<file path="config.mk">
export PLATFORM = ihp-sg13g2
export DESIGN_NAME = step_sequencer
export DESIGN_NICKNAME = d
export VERILOG_FILES = /design/src/rtl/cpu_ctrl_pkg.sv /design/src/rtl/step_decoder.sv /design/src/rtl/step_sequencer.sv
export SDC_FILE = /design/constraint.sdc
export NUM_CORES = 1
export LEC_CHECK = 0
export BUFFER_PORTS_ARGS = -buffer_cell sg13g2_buf_2
export CORE_AREA = 25 25 88 91
export DETAILED_ROUTE_END_ITERATION = 10
export DIE_AREA = 0 0 113 116
export GPL_TIMING_DRIVEN = 0
export PLACE_DENSITY = 0.7
export SLEW_MARGIN = 20
export SYNTH_ARGS = -nofsm -noshare
export SYNTH_HDL_FRONTEND = slang
export SYNTH_SLANG_ARGS = --single-unit
</file>
<file path="constraint.sdc">
create_clock -name clk -period 2.17 [get_ports clk]
set_clock_uncertainty 0.15 [all_clocks]
set_input_delay 0.434 -clock clk [delete_from_list [all_inputs] [get_ports clk]]
set_output_delay 0.434 -clock clk [all_outputs]
set_load 0.01 [all_outputs]
</file>
<file path="src/rtl/cpu_ctrl_pkg.sv">
// Shared constants and state type for the CPU control-step logic.
package cpu_ctrl_pkg;
    localparam int unsigned STEP_W    = 5;
    localparam int unsigned MAX_STEPS = 10;
    localparam int unsigned ONEHOT_W  = 20;

    typedef enum logic [1:0] {
        IDLE,
        RUN,
        DONE
    } state_t;
endpackage

</file>
<file path="src/rtl/step_decoder.sv">
// Step code to one-hot timing strobe: step k (1..MAX_STEPS) sets bit k-1, anything else gives zero.
module step_decoder
    import cpu_ctrl_pkg::*;
(
    input  logic [STEP_W-1:0]   step,
    output logic [ONEHOT_W-1:0] onehot
);
    always_comb begin
        onehot = '0;
        for (int unsigned k = 1; k <= MAX_STEPS; k++) begin
            if (step == STEP_W'(k)) onehot[k-1] = 1'b1;
        end
    end
endmodule

</file>
<file path="src/rtl/step_sequencer.sv">
// Multicycle control-step sequencer: walks step 1..last_step with stall/clear, then pulses done.
// Optional saturating stall counter on stall_cycles when STEP_SEQ_STALL_CNT_EN is defined.
module step_sequencer
    import cpu_ctrl_pkg::*;
(
    input  logic                clk,
    input  logic                reset,
    input  logic                start,
    input  logic [STEP_W-1:0]   last_step,
    input  logic                stall,
    input  logic                clear,
    output logic [STEP_W-1:0]   step,
    output logic [ONEHOT_W-1:0] step_onehot,
    output logic                busy,
    output logic                done,
    output logic                error
`ifdef STEP_SEQ_STALL_CNT_EN
    ,
    output logic [15:0]         stall_cycles
`endif
);
    state_t            state;
    logic [STEP_W-1:0] last_r;
    logic              legal;

    assign legal = (last_step != '0) && (last_step <= STEP_W'(MAX_STEPS));

    always_ff @(posedge clk) begin
        if (reset) begin
            state  <= IDLE;
            step   <= '0;
            last_r <= '0;
            busy   <= 1'b0;
            done   <= 1'b0;
            error  <= 1'b0;
        end else begin
            done  <= 1'b0;
            error <= 1'b0;
            case (state)
                IDLE, DONE: begin
                    if (start && legal) begin
                        last_r <= last_step;
                        step   <= STEP_W'(1);
                        state  <= RUN;
                        busy   <= 1'b1;
                    end else begin
                        error <= start;
                        state <= IDLE;
                        busy  <= 1'b0;
                    end
                end
                RUN: begin
                    if (clear || (!stall && step == last_r)) begin
                        state <= DONE;
                        step  <= '0;
                        done  <= 1'b1;
                    end else if (!stall) begin
                        step <= step + 1'b1;
                    end
                end
                default: begin
                    state <= IDLE;
                    step  <= '0;
                    busy  <= 1'b0;
                end
            endcase
        end
    end

`ifdef STEP_SEQ_STALL_CNT_EN
    always_ff @(posedge clk) begin
        if (reset) begin
            stall_cycles <= '0;
        end else if (state == RUN && stall && !clear && stall_cycles != '1) begin
            stall_cycles <= stall_cycles + 16'd1;
        end
    end
`endif

    step_decoder u_dec (
        .step   (step),
        .onehot (step_onehot)
    );
endmodule

</file>
==> metrics.csv, run 1 <==
stage,metric,value,unit
status,run status,"complete, no violations",
finish,NumNets Final,183,
clock_network,H-Tree Depth,2,
synthesis,Simple-Gate Fraction of Synth Area,28.7,%
route,routed wire length,3810,µm
synthesis,sequential area share after synthesis,43.8,%
floorplanning,# rows,17,
grt,Metal2 usage,11.7,%
worst_hold_path,hold path cells,2,
timing,Tightest Pin Transition,292,ps
route,vias,874,
floorplanning,I/O Pins,38,
synthesis,largest family of logic cells by synthesized area,simple AND/OR/NAND/NOR gates,
clock_network,Clock Latency Late Sink,190,ps
synthesis,Compound-Gate Fraction of Synth Area,10.1,%
grt,first-pass GRT wire length,5950,µm
synthesis,Mapped Area,1680,µm²
finish,synth-to-layout area growth,28.9,%
synthesis,synthesized area per cell,14.8,µm²
floorplanning,die height,116,µm
route,Avg WL per Cell,22.1,µm
place,GPL Wtd Cong,0.502,
grt,number of global-route vias before repair,908,
power_and_ir_drop,Peak VDD IR,0.00275,V
place,placed cell areas,2110,µm²
timing,"Hold Violations, Final",0,
finish,Diodes inserted,0,
route,drt via density,5.08,
timing,TNS Setup,0,ps
job,Max Cap Violations,0,
critical_path,CP Data Required Time,1590,ps
critical_path,WS Path Type,register to primary output,
synthesis,Yosys cell types,28,
timing,fin. max-slew vios,0,
floorplanning,Die ar.,13100,µm²
timing,Hold Slack,160,ps
route,Antenna Nets Post-Route,0,
timing,# setup viols final,0,
timing,Max Clock Freq,569,MHz
timing,RSZ-0062 raised after global routing,false,
clock_network,hold_buf cts,0,
grt,Total Routing Usage GR,4.26,%
place,IO Port Bufs,27,
floorplanning,initial core utilization,41.8,%
critical_path,crit path launch type,register,
floorplanning,Die W,113,µm
power_and_ir_drop,P per Cell Area,268,nW/µm²
grt,global routing's busiest layer,Metal2,
timing,fin crit share,81.0,%
power_and_ir_drop,Lkg Pwr,122,nW
critical_path,crit-path cells,"buf_1, buf_1, inv_1, or2_1, nor3_1, buf_2",
critical_path,Crit path top cell by count,buf_1,
finish,Final Instance Area,2160,µm²
clock_network,Setup Buffers After CTS,0,
worst_hold_path,Worst Hold Class,register to register,
critical_path,CP Max Fanout,8,
power_and_ir_drop,Total Power,580,µW
route,DRC,0,
clock_network,clock buffer depth,2,
grt,largest net degree at the start of global routing,9,
critical_path,Slowest Stage Delay on Critical Path,230,ps
timing,max-fanout violation count,0,
critical_path,Reg2Reg Depth,5,
finish,ratio of cells with drive above 1 in the final layout,21.5,%
clock_network,cts bufs inserted,5,
route,drt initial violations,70,
clock_network,CTS tree,done,
clock_network,Resized cells post-CTS,0,
clock_network,"Reg clk slew, reported paths",50,ps
clock_network,Clock Tree Root,buf_2,
synthesis,mux contribution to synthesized area,4.33,%
finish,"most common cell after layout, fill and taps aside",buf_2,
timing,Slew headroom,88.3,%
synthesis,"flops & latches, synth",15,
floorplanning,tap cells,0,
synthesis,XOR/XNOR share of the synthesized area,4.33,%
critical_path,critical path's slowest cell,dfrbpq_1,
critical_path,endpoint class of the critical path,primary output,
critical_path,worst path arrival time,1170,ps
timing,min Tclk post-route,1760,ps
synthesis,Syn. warnings,1,
finish,most frequent cells in the layout,"buf_2, buf_1, dfrbpq_1, tiehi, tielo",
grt,initial antenna violation count,0,
place,post-DP HPWL,3140,µm
synthesis,Post-Synthesis Cells,113,
clock_network,Sink Count,15,
floorplanning,Core Area,4010,µm²
grt,Metal4 usage,0,%
grt,routing usage on Metal3,5.88,%
grt,GR Overflow Total,0,
route,TritonRoute pass-1 iters,4,
-- layout make-up --
type / count / area, µm²
Clock inverter: 1 / 5.44
Timing Repair Buffer: 30 / 267
Inverter: 5 / 27.2
Buffer: 14 / 105
Clock buffer: 5 / 45.4
Fill cell: 244 / 1850
Multi-Input combinational cell: 77 / 795
Sequential cell: 15 / 735
Tie cell: 25 / 181
-- flip-flops by register name, summed over array words and instances, names as in the netlist --
signal,count
step,5
state,2
error,1
busy,1
done,1
last_r,5
-- worst max-delay path: cells and delay by family, from the launching register on --
kind                   cells  cell delay (ps)
and+or+nand+nor            2              250
DFF                        1              230
buffers and inverters      4              510
-- metrics by stage --
stage / cells / util (%) / setup slack, ps
global route: 172 / 53.9 / 294
global placement: 163 / 52.1 / 548
floorplan: 136 / - / 763
finish: 172 / 53.9 / 412
detailed placement: 166 / 52.6 / 526
CTS: 172 / 53.9 / 421
-- kinds of logic after synthesis --
group | count (synthesis)
mux | 4
simple gates | 52
other cells | 2
xor+xnor | 5
compound gates | 16
flops | 15
buf+inv | 19
-- per-layer routing --
| layer | wire (µm) | part of all wire [%] | up-vias |
|---|---|---|---|
| Metal5 | 0 | 0 | - |
| Metal4 | 84 | 2.2 | 0 |
| Metal3 | 1520 | 40 | 19 |
| Metal2 | 2210 | 58 | 375 |
| Metal1 | - | - | 480 |
-- where the power goes --
part           switching [mW]  internal [mW]
sequential            0.00730          0.387
clock                  0.0609         0.0468
combinational          0.0439         0.0345
total                   0.112          0.468
-- worst paths after layout --
check | start | to | slack (ps)
worst max register to register | step[3] | step[1] | 920
worst min register to register | busy | busy | 160
worst max-delay path | step[1] | step_onehot[5] | 410
worst min-delay path | busy | busy | 160
-- synth_stat cells --
library cell | number | area [µm²]
dfrbpq_1 | 15 | 735
buf_1 | 12 | 87.1
nor2_1 | 9 | 65.3
nand2_1 | 8 | 58.1
nor2b_1 | 7 | 63.5
a21oi_1 | 6 | 54.4
nor3_1 | 6 | 54.4
inv_1 | 5 | 27.2
xor2_1 | 5 | 72.6
mux2_1 | 4 | 72.6
nand3_1 | 4 | 36.3
nor4_1 | 4 | 43.5
o21ai_1 | 4 | 36.3
nand2b_1 | 3 | 27.2
a221oi_1 | 2 | 29.0
a22oi_1 | 2 | 21.7
and2_1 | 2 | 18.1
buf_2 | 2 | 18.1
nand3b_1 | 2 | 25.4
nand4_1 | 2 | 21.8
or2_1 | 2 | 18.1
a21o_1 | 1 | 12.7
a21oi_2 | 1 | 14.5
nand2b_2 | 1 | 14.5
nor4_2 | 1 | 21.8
or3_1 | 1 | 12.7
tiehi | 1 | 7.26
tielo | 1 | 7.26
Power figures use the tool's default switching activity.
==> inputs of run 2 (changes only) <==
Settings changed: PLACE_DENSITY 0.7 to 0.73.
Clock period 2.17 ns to 1.45 ns, I/O delays scaled along.
==> metrics.csv, run 2 (synthesized netlist as in run 1, its figures left out) <==
stage,metric,value,unit
status,run status,"complete, no violations",
timing,"Hold Violations, Final",0,
grt,Total Routing Usage GR,4.11,%
power_and_ir_drop,Peak VDD IR,0.00357,V
timing,max-fanout violation count,0,
route,Antenna Nets Post-Route,0,
job,Max Cap Violations,0,
timing,fin. max-slew vios,0,
finish,synth-to-layout area growth,33.9,%
timing,min Tclk post-route,1370,ps
floorplanning,Die ar.,13100,µm²
clock_network,Sink Count,15,
finish,# fillers,245,
critical_path,endpoint class of the critical path,primary output,
critical_path,WS Path Type,register to primary output,
critical_path,worst path arrival time,930,ps
finish,most frequent cells in the layout,"buf_2, tiehi, buf_1, dfrbpq_1, tielo",
finish,NumNets Final,184,
floorplanning,Core Area,4010,µm²
route,DRC,0,
floorplanning,I/O Pins,38,
clock_network,Clock Latency Late Sink,180,ps
critical_path,CP Max Fanout,6,
route,routed wire length,3790,µm
finish,Top Registers,"last_r (5), step (5), state (2)",
power_and_ir_drop,sequential share of power,68.2,%
clock_network,CTS tree,done,
route,TritonRoute pass-1 iters,4,
place,placed insts,166,
finish,Diodes inserted,0,
power_and_ir_drop,Internal,705,µW
grt,largest net degree at the start of global routing,9,
place,IO Port Bufs,27,
clock_network,"Reg clk slew, reported paths",50,ps
power_and_ir_drop,P per Cell Area,386,nW/µm²
power_and_ir_drop,switching power,162,µW
critical_path,CP Data Required Time,1010,ps
floorplanning,die height,116,µm
clock_network,clock buffer depth,2,
finish,"most common cell after layout, fill and taps aside",buf_2,
power_and_ir_drop,Gate power share,14.0,%
clock_network,hold_buf cts,0,
floorplanning,tap cells,0,
timing,Slew headroom,89.3,%
timing,# setup viols final,0,
power_and_ir_drop,Clock Power Share,17.8,%
grt,number of global-route vias before repair,874,
clock_network,cts bufs inserted,5,
route,drt initial violations,65,
power_and_ir_drop,Lkg Pwr,118,nW
finish,Final Instance Area,2240,µm²
route,drt via density,5.08,
grt,first-pass GRT wire length,5750,µm
timing,Max Clock Freq,729,MHz
timing,Tightest Pin Transition,269,ps
finish,post-route insts no fill,173,
floorplanning,# rows,17,
floorplanning,Die W,113,µm
grt,initial antenna violation count,0,
grt,GR Overflow Total,0,
floorplanning,initial core utilization,41.8,%
power_and_ir_drop,Sw Ratio,18.7,%
clock_network,H-Tree Depth,2,
route,Avg WL per Cell,21.9,µm
clock_network,Clock Tree Root,buf_2,
place,post-DP HPWL,3110,µm
place,GPL Wtd Cong,0.500,
route,vias,878,
timing,fin crit share,94.7,%
finish,ratio of cells with drive above 1 in the final layout,27.7,%
place,placed cell areas,2110,µm²
worst_hold_path,Worst Hold Class,input pin to register,
critical_path,crit path launch type,register,
-- run 2: cell types whose count changed in the layout (fill, tap and decap cells not counted), sizes merged --
cell / change
buf: +1
-- run 2: repair_timing --
item	CTS	global route
gates resized for setup	5	10
pin swaps	0	1
setup buffers	0	1
hold endpoints to repair	0	0
setup endpoints to repair	8	10
-- run 2: per-stage QoR --
step	hold slack (ps)	setup slack [ps]	setup TNS [ps]	utilization [%]	total power [mW]
after floorplan	153	187	0	-	0.671
after global placement	141	-26.2	-88.5	52.1	0.708
after detailed placement	147	-60.2	-226	52.6	0.712
after CTS	121	-6.49	-6.49	54.3	0.868
after global routing	110	-24.1	-26.9	56.0	0.909
final	128	77.4	0	56.0	0.867
-- run 2: critical path, cell delays in order, from the launching register on --
cell and delay [ps]:
dfrbpq_1 260, inv_2 80, nand2_2 70, or2_1 130, nor3_1 90, buf_2 120
-- run 2: power groups by stage --
stage | registers [mW] | logic (mW) | clock network (mW)
global placement | 0.597 | 0.111 | 0
detailed placement | 0.598 | 0.114 | 0
floorplan | 0.597 | 0.0742 | 0
global route | 0.592 | 0.135 | 0.183
finish | 0.591 | 0.122 | 0.154
CTS | 0.591 | 0.116 | 0.161
-- run 2: final timing paths --
kind	to	from	slack, ps	cells past startpoint
worst max-delay path	step_onehot[5]	step[4]	80	5
worst min-delay path	error	start	130	2
worst max register to register	step[4]	step[0]	210	7
worst min register to register	busy	busy	150	2
-- run 2: routing by layer --
metal   GRT usage (%)  routed length [µm]
Metal2           11.4                2210
Metal3           5.60                1450
Metal4              0                 133
Metal5              0                   0
-- run 2: final cells by class --
cell class / instances / area, µm² / share of cell area [%]
Clock buffer: 5 / 45.4 / 2.02
Multi-Input combinational cell: 77 / 824 / 36.7
Timing Repair Buffer: 31 / 298 / 13.3
Buffer: 14 / 122 / 5.42
Tie cell: 25 / 181 / 8.08
Clock inverter: 1 / 5.44 / 0.243
Inverter: 5 / 30.8 / 1.37
Sequential cell: 15 / 738 / 32.9
